File: src/rtl/bit_serializer_if.sv
// Word-in / bit-out bundle between a word producer and the bit serializer.
interface bit_serializer_if #(
  parameter int DATA_W = 8
);
  logic [DATA_W-1:0] in_data;
  logic              in_valid;
  logic              in_ready;
  logic              flush;
  logic              ser_valid;
  logic              ser_bit;
  logic              word_done;
  logic              busy;

  modport master (
    output in_data, in_valid, flush,
    input  in_ready, ser_valid, ser_bit, word_done, busy
  );

  modport slave (
    input  in_data, in_valid, flush,
    output in_ready, ser_valid, ser_bit, word_done, busy
  );
endinterface

File: src/rtl/bit_serializer.sv
// Parallel-to-serial front end: first bit one cycle after acceptance, one bit per clock.
// A one-word hold buffer keeps back-to-back words gapless; in_ready drops only while it is full.
module bit_serializer #(
  parameter int DATA_W    = 8,
  parameter bit LSB_FIRST = 1'b0
) (
  input  logic            clk,
  input  logic            reset,
  bit_serializer_if.slave bus
);
  localparam int                CNT_W    = $clog2(DATA_W);
  localparam logic [CNT_W-1:0]  LAST_CNT = CNT_W'(DATA_W - 1);

  typedef enum logic {IDLE, SHIFT} state_t;

  state_t            state_q, state_d;
  logic [DATA_W-1:0] shreg_q, shreg_d;
  logic [DATA_W-1:0] hold_q, hold_d;
  logic [CNT_W-1:0]  cnt_q, cnt_d;
  logic              hold_full_q, hold_full_d;

  logic accept;
  logic last_bit;
  logic out_bit;

  assign bus.in_ready = !hold_full_q && !bus.flush;
  assign accept       = bus.in_valid && bus.in_ready;
  assign last_bit     = (state_q == SHIFT) && (cnt_q == LAST_CNT);
  assign out_bit      = LSB_FIRST ? shreg_q[0] : shreg_q[DATA_W-1];

  assign bus.ser_valid = (state_q == SHIFT);
  assign bus.ser_bit   = (state_q == SHIFT) && out_bit;
  assign bus.word_done = last_bit;
  assign bus.busy      = (state_q == SHIFT) || hold_full_q;

  always_ff @(posedge clk or negedge reset) begin
    if (!reset) begin
      state_q     <= IDLE;
      shreg_q     <= '0;
      hold_q      <= '0;
      cnt_q       <= '0;
      hold_full_q <= 1'b0;
    end else begin
      state_q     <= state_d;
      shreg_q     <= shreg_d;
      hold_q      <= hold_d;
      cnt_q       <= cnt_d;
      hold_full_q <= hold_full_d;
    end
  end

  always_comb begin
    state_d     = state_q;
    shreg_d     = shreg_q;
    hold_d      = hold_q;
    cnt_d       = cnt_q;
    hold_full_d = hold_full_q;

    if (bus.flush) begin
      // Abort wins over everything; in_ready is already low so nothing is accepted.
      state_d     = IDLE;
      hold_full_d = 1'b0;
      cnt_d       = '0;
    end else begin
      unique case (state_q)
        IDLE: begin
          if (accept) begin
            shreg_d = bus.in_data;
            cnt_d   = '0;
            state_d = SHIFT;
          end
        end
        SHIFT: begin
          if (last_bit) begin
            cnt_d = '0;
            if (hold_full_q) begin
              shreg_d     = hold_q;
              hold_full_d = 1'b0;
            end else if (accept) begin
              shreg_d = bus.in_data;
            end else begin
              state_d = IDLE;
            end
          end else begin
            shreg_d = LSB_FIRST ? (shreg_q >> 1) : (shreg_q << 1);
            cnt_d   = cnt_q + CNT_W'(1);
            if (accept) begin
              hold_d      = bus.in_data;
              hold_full_d = 1'b1;
            end
          end
        end
        default: state_d = IDLE;
      endcase
    end
  end
endmodule

File: src/flat_wrapper.sv
// flat-port wrapper written by rule: the top's interface ports become plain ports
module bit_serializer_flat 
#(
  parameter int DATA_W    = 8,
  parameter bit LSB_FIRST = 1'b0
)
  (clk, reset, bus_in_data, bus_in_valid, bus_flush, bus_in_ready, bus_ser_valid, bus_ser_bit, bus_word_done, bus_busy);
  bit_serializer_if #(.DATA_W(DATA_W)) bus_i ();
  input  logic clk;
  input  logic reset;
  input wire logic [$bits(bus_i.in_data)-1:0] bus_in_data;
  input wire logic [$bits(bus_i.in_valid)-1:0] bus_in_valid;
  input wire logic [$bits(bus_i.flush)-1:0] bus_flush;
  output wire logic [$bits(bus_i.in_ready)-1:0] bus_in_ready;
  output wire logic [$bits(bus_i.ser_valid)-1:0] bus_ser_valid;
  output wire logic [$bits(bus_i.ser_bit)-1:0] bus_ser_bit;
  output wire logic [$bits(bus_i.word_done)-1:0] bus_word_done;
  output wire logic [$bits(bus_i.busy)-1:0] bus_busy;
  assign bus_i.in_data = bus_in_data;
  assign bus_i.in_valid = bus_in_valid;
  assign bus_i.flush = bus_flush;
  assign bus_in_ready = bus_i.in_ready;
  assign bus_ser_valid = bus_i.ser_valid;
  assign bus_ser_bit = bus_i.ser_bit;
  assign bus_word_done = bus_i.word_done;
  assign bus_busy = bus_i.busy;
  bit_serializer #(.DATA_W(DATA_W), .LSB_FIRST(LSB_FIRST)) u_core (.clk(clk), .reset(reset), .bus(bus_i));
endmodule
File: config.mk
export PLATFORM = ihp-sg13g2
export DESIGN_NAME = bit_serializer_flat
export DESIGN_NICKNAME = d
export VERILOG_FILES = /design/src/rtl/bit_serializer_if.sv /design/src/rtl/bit_serializer.sv /design/src/flat_wrapper.sv
export SDC_FILE = /design/constraint.sdc
export NUM_CORES = 1
export LEC_CHECK = 0
export BUFFER_PORTS_ARGS = -buffer_cell sg13g2_buf_1
export CAP_MARGIN = 20
export CORE_AREA = 20 20 83 86
export CTS_CLUSTER_SIZE = 6
export DETAILED_ROUTE_END_ITERATION = 10
export DIE_AREA = 0 0 103 106
export PLACE_DENSITY = 0.78
export SETUP_SLACK_MARGIN = 0.3
export SLEW_MARGIN = 0
export SYNTH_ARGS = -nofsm -noshare
export SYNTH_HDL_FRONTEND = slang
export SYNTH_SLANG_ARGS = --single-unit
File: constraint.sdc
create_clock -name clk -period 1.1 [get_ports clk]
set_input_delay 0 -clock clk [delete_from_list [all_inputs] [get_ports clk]]
set_output_delay 0 -clock clk [all_outputs]
set_load 0.05 [all_outputs]
==> Word level (Yosys, flattened, before mapping) <==
Index checks and enable logic that the tools add are counted.
{ "classes": {"add_sub_neg": 1, "eq_ne": 2, "mux": 17, "n_bitwise": 3, "n_reduce_logical": 11} }
{ "ops": {"columns": ["operator", "count"], "rows": [
  ["$mux W8", 3],
  ["$pmux W8 S2", 1],
  ["$mux W3", 3],
  ["$mux W1", 8],
  ["$pmux W3 S2", 1],
  ["$logic_and A1 B1 Y1", 4],
  ["$reduce_and A4 Y1", 1],
  ["$add A3 B1 Y3 const B", 1],
  ["$eq A3 B3 Y1 const B", 1],
  ["$ne A3 B2 Y1 const B", 1],
  ["$not A1 Y1", 3],
  ["$reduce_bool A3 Y1", 1],
  ["$logic_not A1 Y1", 2],
  ["$pmux W1 S2", 1],
  ["$reduce_and A2 Y1", 1],
  ["$reduce_bool A2 Y1", 1],
  ["$logic_or A1 B1 Y1", 1]
]} }
{ "word_totals": {"reg_bits": 21, "out_inout_bits": 5, "word_cells": 39} }

==> Depth between registers and ports, before layout <==
Gate-level depths: netlist of run 1.
{ "depth": {"word_depth": 8, "mapped_depth": 7, "mapped_depth_nobuf": 4} }

==> Worst setup path after synthesis of run 1 <==
Ideal clock, no wire load.
{ "synth_timing": {"path_kind": "register to register", "startpoint": "register u_core.state_q (netlist: u_core.bus.ser_valid)", "endpoint": "register u_core.hold_full_q", "arrival_ns": 0.990, "t_required_ns": 0.960, "slack_ns": -0.030, "stages_incl_launch_ff": 5, "cell_sequence": "dfrbpq_1 -> buf_8 -> inv_1 -> nor2_1 -> nor3_1"} }
{ "synth_between": {"elab_chain_cells": 4, "word_cells_on_any_way": 7, "classes_between": "3 x mux; 4 x reduce/logical"} }
{ "synth_rtl": {"columns": ["element", "line_no", "text"], "rows": [
  ["start, declared", "bit_serializer.sv:16", "state_t state_q, state_d;"],
  ["start signal, assigned", "bit_serializer.sv:44", "state_q <= state_d;"],
  ["$logic_and A1 B1 Y1 (*)", "bit_serializer.sv:28", "assign last_bit = (state_q == SHIFT) && (cnt_q == LAST_CNT);"],
  ["named net bus_word_done", "flat_wrapper.sv:17", "output wire logic [$bits(bus_i.word_done)-1:0] bus_word_done;"],
  ["$mux W1", "bit_serializer.sv:74", "if (last_bit) begin"],
  ["$mux W1", "bit_serializer.sv:65", "unique case (state_q)"],
  ["$mux W1", "bit_serializer.sv:59", "if (bus.flush) begin"],
  ["end signal, assigned", "bit_serializer.sv:48", "hold_full_q <= hold_full_d;"],
  ["end, declared", "bit_serializer.sv:20", "logic hold_full_q, hold_full_d;"]
]} }
Mark *: on every way through the listed nets, which the timed path passes. The rest lies on a longest branch. The select of a mux whose other input is x is not followed.
A chain may end at the register's enable or synchronous reset.

==> Worst setup path after layout of run 1 <==
{ "layout_timing": {"startpoint": "register u_core.hold_full_q", "endpoint": "register u_core.shreg_q[5]"} }
{ "layout_between": {"elab_chain_cells": 7} }
{ "layout_rtl": {"columns": ["element", "line_no", "text"], "rows": [
  ["$logic_not A1 Y1", "bit_serializer.sv:26", "assign bus.in_ready = !hold_full_q && !bus.flush;"],
  ["$logic_and A1 B1 Y1", "bit_serializer.sv:26", null],
  ["$logic_and A1 B1 Y1", "bit_serializer.sv:27", "assign accept = bus.in_valid && bus.in_ready;"],
  ["$mux W8", null, null],
  ["$mux W8", "bit_serializer.sv:76", "if (hold_full_q) begin"],
  ["$mux W8", "bit_serializer.sv:74", null],
  ["$pmux W8 S2 (*)", "bit_serializer.sv:65", null],
  ["end signal, assigned", "bit_serializer.sv:45", "shreg_q <= shreg_d;"],
  ["end, declared", "bit_serializer.sv:17", "logic [DATA_W-1:0] shreg_q, shreg_d;"]
]} }
Mark *: on every way between the ends. The rest lies on a longest branch, timed or not.

==> results of run 1 <==
## metrics by stage
| stage | std cells | total power, uW | setup slack, ns | hold WS (ns) |
|---|---|---|---|---|
| finish | 151 | 1860 | 0.165 | 0.0908 |
| global placement | 127 | 1540 | 0.186 | 0.205 |
| CTS | 149 | 1840 | 0.211 | 0.00790 |
| floorplan | 107 | 1490 | 0.0811 | 0.0970 |
| global route | 151 | 1930 | 0.107 | 0.0803 |
| detailed placement | 127 | 1560 | 0.130 | 0.206 |
## sequential cells by signal, summed over array words and instances, names as in the netlist
register              count
u_core.bus.ser_valid      1
u_core.hold_q             8
u_core.shreg_q            8
u_core.cnt_q              3
u_core.hold_full_q        1
## layout make-up
type	count	area, um2
Clock buffer	5	45.4
Clock inverter	3	16.3
Fill cell	192	1390
Inverter	10	54.4
Multi-Input combinational cell	69	746
Sequential cell	21	1040
Timing Repair Buffer	43	484
## cell families after synthesis
group,Yosys count
multiplexers,8
AO/OA/AOI/OAI,28
AND/OR/NAND/NOR,31
buffers and inverters,17
flip-flops,21
XOR/XNOR,2
## layer usage
metal / track usage (%) / vias to the layer above / part of all wire (%)
Metal1: - / 470 / -
Metal2: 13.7 / 435 / 55
Metal3: 7.21 / 22 / 43
Metal4: 0 / 2 / 1.8
Metal5: 0 / - / 0.086
## worst max path at each step
stage	startpoint	end	slack, ns	cells past startpoint
final	u_core.hold_full_q	u_core.shreg_q[5]	0.17	5
after global routing	u_core.cnt_q[2]	u_core.shreg_q[5]	0.11	5
after CTS	u_core.cnt_q[2]	u_core.shreg_q[6]	0.21	5
after detailed placement	u_core.cnt_q[0]	u_core.shreg_q[6]	0.13	5
after global placement	u_core.hold_full_q	u_core.shreg_q[1]	0.19	5
after floorplan	u_core.bus.ser_valid	u_core.hold_q[0]	0.08	7
## power breakdown
| part | total (uW) | internal [uW] | switching, uW |
|---|---|---|---|
| Clock | 268 | 98.9 | 169 |
| Sequential | 1310 | 1240 | 62.4 |
| Combinational | 281 | 146 | 135 |
## cells in the final DEF, fill, tap and decap left out, types with 3 or more instances in the layout
cell type,n
inv_1,13
dfrbpq_2,5
o21ai_1,8
mux2_1,8
dlygate4sd3_1,9
nor3_1,9
a21oi_1,10
dfrbpq_1,16
buf_8,4
a22oi_1,10
buf_2,11
buf_1,22
nor2_1,4
nand2b_1,3
## repair_timing
| item | 4_1_cts | 5_1_grt |
|---|---|---|
| setup buffers | 6 | 1 |
| endpoints found under the setup margin | 20 | 21 |
| endpoints found under the hold margin | 8 | 1 |
| pin swaps | 4 | 1 |
| resized for setup | 17 | 4 |
| hold buffers | 8 | 1 |
==> results.toml, run 1 <==
[grt]
grt.overflow.total = 0
grt_pass1_vias = 978
grt_pass1_wl_mm = 5.77
antenna_found_initial = 0
grt_usage_pct = 4.99
grt_start_max_net_pins = 9

[worst_setup_path]
critPathCaptureType = "register"
critPathKind = "reg2reg"
startpoint_type = "register"
r2r_end = "u_core.shreg_q[5]"
critPathArrivalTime_ns = 1.01
max_stage_delay_ns = 0.22
reg2reg_from = "u_core.hold_full_q"
worstPathMaxFanout = 6
path_buf_inv = 1
reg2reg_setup_slack_ns = 0.17
path_cells = "nand2b_1 -> buf_2 -> nor3_1 -> a21oi_1 -> o21ai_1"
cp.required_ns = 1.17
reg2reg_depth = 5
slowest_stage = "dfrbpq_2"
crit_family = "simple AND/OR/NAND/NOR gates"

[yosys]
synthXorXnorAreaFrac_pct = 1.50
synth_seq_cells = 21
synth_area_leaders = "dfrbpq_1 (53%), mux2_1 (7.5%), a22oi_1 (5.6%)"
synth_comb_area_leader = "simple AND/OR/NAND/NOR gates"
synth_mux_area_share_pct = 7.49
syn_avg_cell_area_um2 = 18.1
synth_compound_area_share_pct = 14.0
netlist_area_um2 = 1940
syn-instance-count = 107
yosysMostFrequentCell = "dfrbpq_1"
yosysUniqueCellTypes = 21
synth_top_area_share_pct = 53.1
yosys.area.top_type = "dfrbpq_1"
yosys_warnings = 1
synth_fp_nets = 119
seq_area_frac_synth_pct = 53.1
synthFlopType = "dfrbpq_1"
yosys-top-cells-count = "dfrbpq_1 (21), a21oi_1 (10), a22oi_1 (10), inv_1 (10), nor3_1 (9)"
synth-simple-area-share_pct = 15.1

[clock_network]
cts_buffer_depth = 2
htreeDepth = 2
cts.clk_slew.worst_paths_ns = 0.07
cts-root-buf = "buf_2"
clock_sinks = 21
clkLatencyLatePin_ns = 0.21
cts_tree = "done"
cts_made_buffers = 5

[route]
metal3_length_mm = 1.50
drt-initial-drc-count = 72
vias = 929
drt_wl_total_mm = 3.48
wl_per_cell_um = 23.0
drc = 0
firstDrtPassIters = 4
vias_per_cell = 6.15
wl_metal4_um = 63
ant_nets = 0
drt-metal2-wl_mm = 1.91

[die]
start_util_pct = 51.3
die_x_um = 103
die-height_um = 106
dieArea_um2 = 10900
io_pins = 17
core-area_um2 = 3770
n_tap_cell = 0
rows = 16

[sta]
grt_setup_unrepaired = "yes"
hold_viol = 0
min_period_over_period_pct = 85.0
drv_fanout = 0
fin_tns_setup_ns = 0
max_freq_mhz = 1070
setup_viol_count_final = 0
period_needed_ns = 0.935
finClkSkew_ns = 0.00932
max_slew.worst_pin.slew_ns = 0.232
finalMaxSlewViolations = 0
relSlewSlack_pct = 90.8

[final_layout]
final_area_um2 = 2380
final_core_util_pct = 63.2
final_nets = 162
layout-drive-gt1-share_pct = 18.5
diodes = 0
area_delta_synth_final_pct = 23.0

[placement]
place_area_um2 = 2020
routabilityCongestion = 0.474
hpwl_mm = 2.46
port_buffers = 16

[pwr]
power_density_nw_per_um2 = 778
ir_drop_mv = 4.01
p_leak_uw = 0.103

[status]
outcome = "finished, final reports clean"

[worst_hold_path]
hold_path.class = "in2async"

[job]
drv_cap = 0
No activity file was read; power rests on OpenSTA's default activity.
==> run 2: changes to the inputs <==
- ABC_AREA: unset -> 1
- clock period: 1.1 -> 0.9 ns (I/O delays scaled with it)
==> run 2 against run 1 <==
  * Fmax decreased by 5.9%
  * Largest cell class unchanged
  * Critical path type unchanged
  * Critical path depth rose by 2
  * Register-to-register slack got worse by 0.26 ns
  * Non-clock buffer count up 21
  * First-iteration DRC count increased by 9.7%
  * Clock-buffer cell count did not move
  * Clock power increased by 25%
  * The flow now finishes with violations (setup timing)
==> results.toml, run 2 <==
[status]
outcome = "complete, but fails checks"
violations = "setup timing"

[sta]
min_period_over_period_pct = 110
max_slew.worst_pin.slew_ns = 0.204
setup_viol_count_final = 14
finClkSkew_ns = 0.0109
hold_viol = 0
period_needed_ns = 0.994
relSlewSlack_pct = 91.9
drv_fanout = 0
finalMaxSlewViolations = 0
grt_setup_unrepaired = "yes"
whs_ns = 0.00608
fin_tns_setup_ns = -0.341
setup_slack_ns = -0.0937
max_freq_mhz = 1010

[die]
die_x_um = 103
dieArea_um2 = 10900
core-area_um2 = 3770
io_pins = 17
rows = 16
n_tap_cell = 0
start_util_pct = 50.6
die-height_um = 106

[worst_setup_path]
cp.required_ns = 0.99
critPathCaptureType = "register"
critPathArrivalTime_ns = 1.09
worstPathMaxFanout = 4
critPathKind = "reg2reg"
startpoint_type = "register"

[yosys]
yosys_warnings = 1
yosys-top-cells-count = "nand2_1 (46), dfrbpq_1 (21), nand3_1 (17)"
synth_fp_nets = 142
syn_avg_cell_area_um2 = 14.7
yosysMostFrequentCell = "nand2_1"
synth_area_leaders = "dfrbpq_1 (54%), nand2_1 (17%), nand3_1 (8.1%)"
synth_seq_cells = 21
seq_area_frac_synth_pct = 53.9
yosys.area.top_type = "dfrbpq_1"
syn-instance-count = 130
synthFlopType = "dfrbpq_1"
synth_top_area_share_pct = 53.9
netlist_area_um2 = 1910
yosysUniqueCellTypes = 20

[grt]
antenna_found_initial = 0
grt_start_max_net_pins = 9
grt_usage_pct = 5.96
grt_pass1_wl_mm = 6.95
grt.overflow.total = 0
grt_pass1_vias = 1092

[pwr]
power_density_nw_per_um2 = 865
p_total_uw = 2480
p_leak_uw = 0.0800
ir_drop_mv = 6.29

[final_layout]
diodes = 0
final_core_util_pct = 76.0
final_common_cell = "buf_1"
final_cell_mix = "buf_1 (34), nand2_1 (31), nand3_1 (17), dfrbpq_1 (17)"
layout-drive-gt1-share_pct = 30.0
area_delta_synth_final_pct = 50.2
final_nets = 211
largest_registers = "u_core.hold_q (8), u_core.shreg_q (8), u_core.cnt_q (3)"

[clock_network]
cts.clk_slew.worst_paths_ns = 0.07
clkLatencyLatePin_ns = 0.21
cts_made_buffers = 5
clock_sinks = 21
cts-root-buf = "buf_2"
cts_buffer_depth = 2
cts_tree = "done"
htreeDepth = 2

[route]
wl_per_cell_um = 22.7
vias = 1150
firstDrtPassIters = 4
ant_nets = 0
vias_per_cell = 5.75
drc = 0
drt_wl_total_mm = 4.53
drt-initial-drc-count = 79

[placement]
port_buffers = 16
routabilityCongestion = 0.473
hpwl_mm = 2.67
place_ws_ns = -0.0189

[job]
drv_cap = 0

[worst_hold_path]
hold_path.class = "in2reg"
-- run 2: cell types whose count changed after synthesis, sizes merged, moves of 2 or more --
cell / previous run / this run
a21oi: 10 / 1
nor3: 9 / 1
a22oi: 10 / 1
nand3: 2 / 17
o21ai: 8 / 15
nand2b: 4 / 2
nor2b: 4 / 1
nand2: 2 / 46
mux2: 8 / 1
inv: 10 / 15
buf: 7 / 2
-- run 2: metrics by stage --
step | cells | instance area (um2)
final | 200 | 2870
after global routing | 200 | 2870
after CTS | 197 | 2690
after detailed placement | 158 | 2170
after global placement | 158 | 2170
after floorplan | 130 | 1950
-- run 2: logic make-up after synthesis --
kind of cell	share of synthesized area (%)
AND/OR/NAND/NOR	31.1
buffers and inverters	5.89
AO/OA/AOI/OAI	8.17
multiplexers	0.951
flip-flops	53.9
-- run 2: worst max-delay path, cell delays in order (launching register included) --
cell	delay (ns)
dfrbpq_2	0.22
nor2_2	0.05
nand2_2	0.06
buf_1	0.09
nand3_1	0.19
and2_1	0.14
nor2_1	0.08
nor2_2	0.05
-- run 2: repair_timing --
item                                    in CTS  in global routing
setup buffers                               24                  3
endpoints found under the setup margin      26                 26
hold buffers                                 7                  0
hold endpoints to repair                     8                  0
pin swaps                                   12                 14
resized for setup                           32                 26
-- run 2: final timing paths --
check / slack (ns) / cells past startpoint / from / endpoint
setup reg to reg: -0.09 / 7 / u_core.hold_full_q / u_core.cnt_q[1]
max in group asynchronous: 0.61 / 2 / reset / u_core.shreg_q[4]
hold / removal: 0.006 / 3 / bus_in_data[4] / u_core.hold_q[4]
min in group asynchronous: 0.11 / 1 / reset / u_core.hold_q[2]
hold reg to reg: 0.30 / 2 / u_core.hold_q[2] / u_core.hold_q[2]
setup / recovery: -0.09 / 7 / u_core.hold_full_q / u_core.cnt_q[1]
-- run 2: metal layers --
metal	part of all wire [%]	wire length (um)	global-route usage, %
Metal5	0	0	0
Metal4	6.2	280	0.230
Metal3	38	1720	8.20
Metal2	56	2540	16.8
-- run 2: power by group --
part           internal (uW)  switching [uW]  total, uW
clock                    121             215        336
combinational            268             263        531
sequential              1530            82.9       1610
-- run 2: layout make-up --
cell class | instances | area, um2
repair buffers | 64 | 816
multi-input cells | 92 | 862
clock buffers | 5 | 45.4
inverters | 15 | 90.7
fillers | 170 | 907
clock inverters | 3 | 16.3
flip-flops and latches | 21 | 1040
==> run 3: changes to the inputs <==
- CORE_AREA: 20 20 83 86 -> unset
- CORE_MARGIN: unset -> 20
- CORE_UTILIZATION: unset -> 45
- DIE_AREA: 0 0 103 106 -> unset
- PLACE_DENSITY: 0.78 -> 0.73
==> run 3 against run 2 <==
  * The flow now finishes without violations
  * Worst setup slack better by 0.11 ns
  * Clock-buffer cell count unchanged
  * Global-route usage down 1.0 points
  * Worst hold slack better by 0.056 ns
  * Sequential cell count unchanged
  * Routed wire length down 15%
  * Die area up 1.2%
  * Fmax up 12%
  * Design area down 5.1%
  * Non-clock buffer count down 10
  * Via count down 10%
  * Critical endpoint is now u_core.hold_q[0]
==> results.toml, run 3 (same netlist as run 2, synthesis figures left out) <==
[status]
outcome = "finished, final reports clean"

[pwr]
p_total_uw = 2400
power_density_nw_per_um2 = 882
p_leak_uw = 0.101
ir_drop_mv = 7.16

[final_layout]
layout-drive-gt1-share_pct = 29.5
largest_registers = "u_core.hold_q (8), u_core.shreg_q (8), u_core.cnt_q (3)"
final_cell_mix = "nand2_1 (34), buf_1 (24), nand3_1 (17), dfrbpq_1 (17)"
final_core_util_pct = 69.4
final_area_um2 = 2720
diodes = 0
final_nets = 201
final_common_cell = "nand2_1"
area_delta_synth_final_pct = 42.6

[worst_setup_path]
crit_family = "simple AND/OR/NAND/NOR gates"
startpoint_type = "register"
critPathKind = "reg2reg"
critPathArrivalTime_ns = 0.97
max_stage_delay_ns = 0.21
path_buf_inv = 1
path_cells = "nor2_2 -> nand2_2 -> nand2b_2 -> buf_4 -> mux2_1"
slowest_stage = "dfrbpq_2"
cp.required_ns = 0.98
worstPathMaxFanout = 6
critPathCaptureType = "register"

[sta]
grt_setup_unrepaired = "yes"
drv_fanout = 0
min_period_over_period_pct = 98.3
setup_viol_count_final = 0
finClkSkew_ns = 0.00345
setup_slack_ns = 0.0154
max_slew.worst_pin.slew_ns = 0.254
relSlewSlack_pct = 89.9
hold_viol = 0
max_freq_mhz = 1130
period_needed_ns = 0.885
finalMaxSlewViolations = 0

[grt]
grt-busiest-layer = "Metal2"
grt.overflow.total = 0
grt.metal2_usage_pct = 12.5
grt_pass1_wl_mm = 5.90
grt_usage_pct = 4.94
metal4_usage_pct = 0
grt_pass1_vias = 1032
grt_start_max_net_pins = 9
antenna_found_initial = 0
grt_use_metal3_pct = 7.87

[route]
wl_per_cell_um = 20.4
vias_per_cell = 5.45
drt_wl_total_mm = 3.87
firstDrtPassIters = 4
drt-initial-drc-count = 47
drc = 0
vias = 1035
ant_nets = 0

[placement]
routabilityCongestion = 0.480
port_buffers = 16
place_ws_ns = -0.0142
hpwl_mm = 2.59
place_area_um2 = 2150

[clock_network]
cts.clk_slew.worst_paths_ns = 0.06
clkLatencyLatePin_ns = 0.20
cts_tree = "done"
cts-root-buf = "buf_2"
clock_sinks = 21
cts_buffer_depth = 2
htreeDepth = 2
cts_made_buffers = 5

[die]
die-height_um = 105
io_pins = 17
core-area_um2 = 3920
start_util_pct = 48.7
die_x_um = 105
n_tap_cell = 0
dieArea_um2 = 11100
rows = 16

[worst_hold_path]
hold_path.class = "in2reg"

[job]
drv_cap = 0
## run 3: cell count changes in the layout (fill, tap and decap cells not counted), moves of 2 or more
cell     delta
buf_1      -10
buf_2       +5
buf_8       -4
nand2_1     +3
nand2_2     -3
buf_4       -2
## run 3: area by class of cell
type	instances	area (um2)
Clock buffer	5	45.4
Clock inverter	3	16.3
Fill cell	169	1200
Inverter	15	96.2
Multi-Input combinational cell	92	846
Sequential cell	21	1040
Timing Repair Buffer	54	682
## run 3: power breakdown
group | total [uW] | internal (uW) | switching (uW)
Sequential | 1610 | 1530 | 74.7
Clock | 325 | 121 | 204
Combinational | 469 | 234 | 235
## run 3: metal layers
layer   share of wire, %  wire [um]
Metal5                 0          0
Metal4               2.3         91
Metal3                43       1680
Metal2                54       2100
## run 3: path summary, 6_finish.rpt
check	slack (ns)	start	endpoint	cells after the start
max	0.02	u_core.hold_full_q	u_core.hold_q[0]	5
min	0.06	bus_flush	u_core.shreg_q[0]	3
max reg2reg	0.02	u_core.hold_full_q	u_core.hold_q[0]	5
min reg2reg	0.30	u_core.hold_q[3]	u_core.hold_q[3]	2
max in group asynchronous	0.60	reset	u_core.cnt_q[2]	2
min in group asynchronous	0.18	reset	u_core.hold_q[4]	1
## run 3: tightest hold or removal path: cells and delay by family
family	cells	cell delay, ns
buf+inv	1	0.11
simple gates	2	0.12
## run 3: metrics by stage
step                instances  hold slack [ns]  TNS, ns
floorplan                 130           0.0786    -2.34
global placement          156            0.194        0
detailed placement        156            0.196  -0.0438
CTS                       180           0.0274        0
global route              190           0.0597   -0.344
finish                    190           0.0618        0
## run 3: what timing repair did
item,CTS,global route
setup endpoints to repair,26,26
hold buffers,8,0
setup buffers,8,10
gates resized for setup,24,25
endpoints found under the hold margin,8,0
pin swaps,9,8
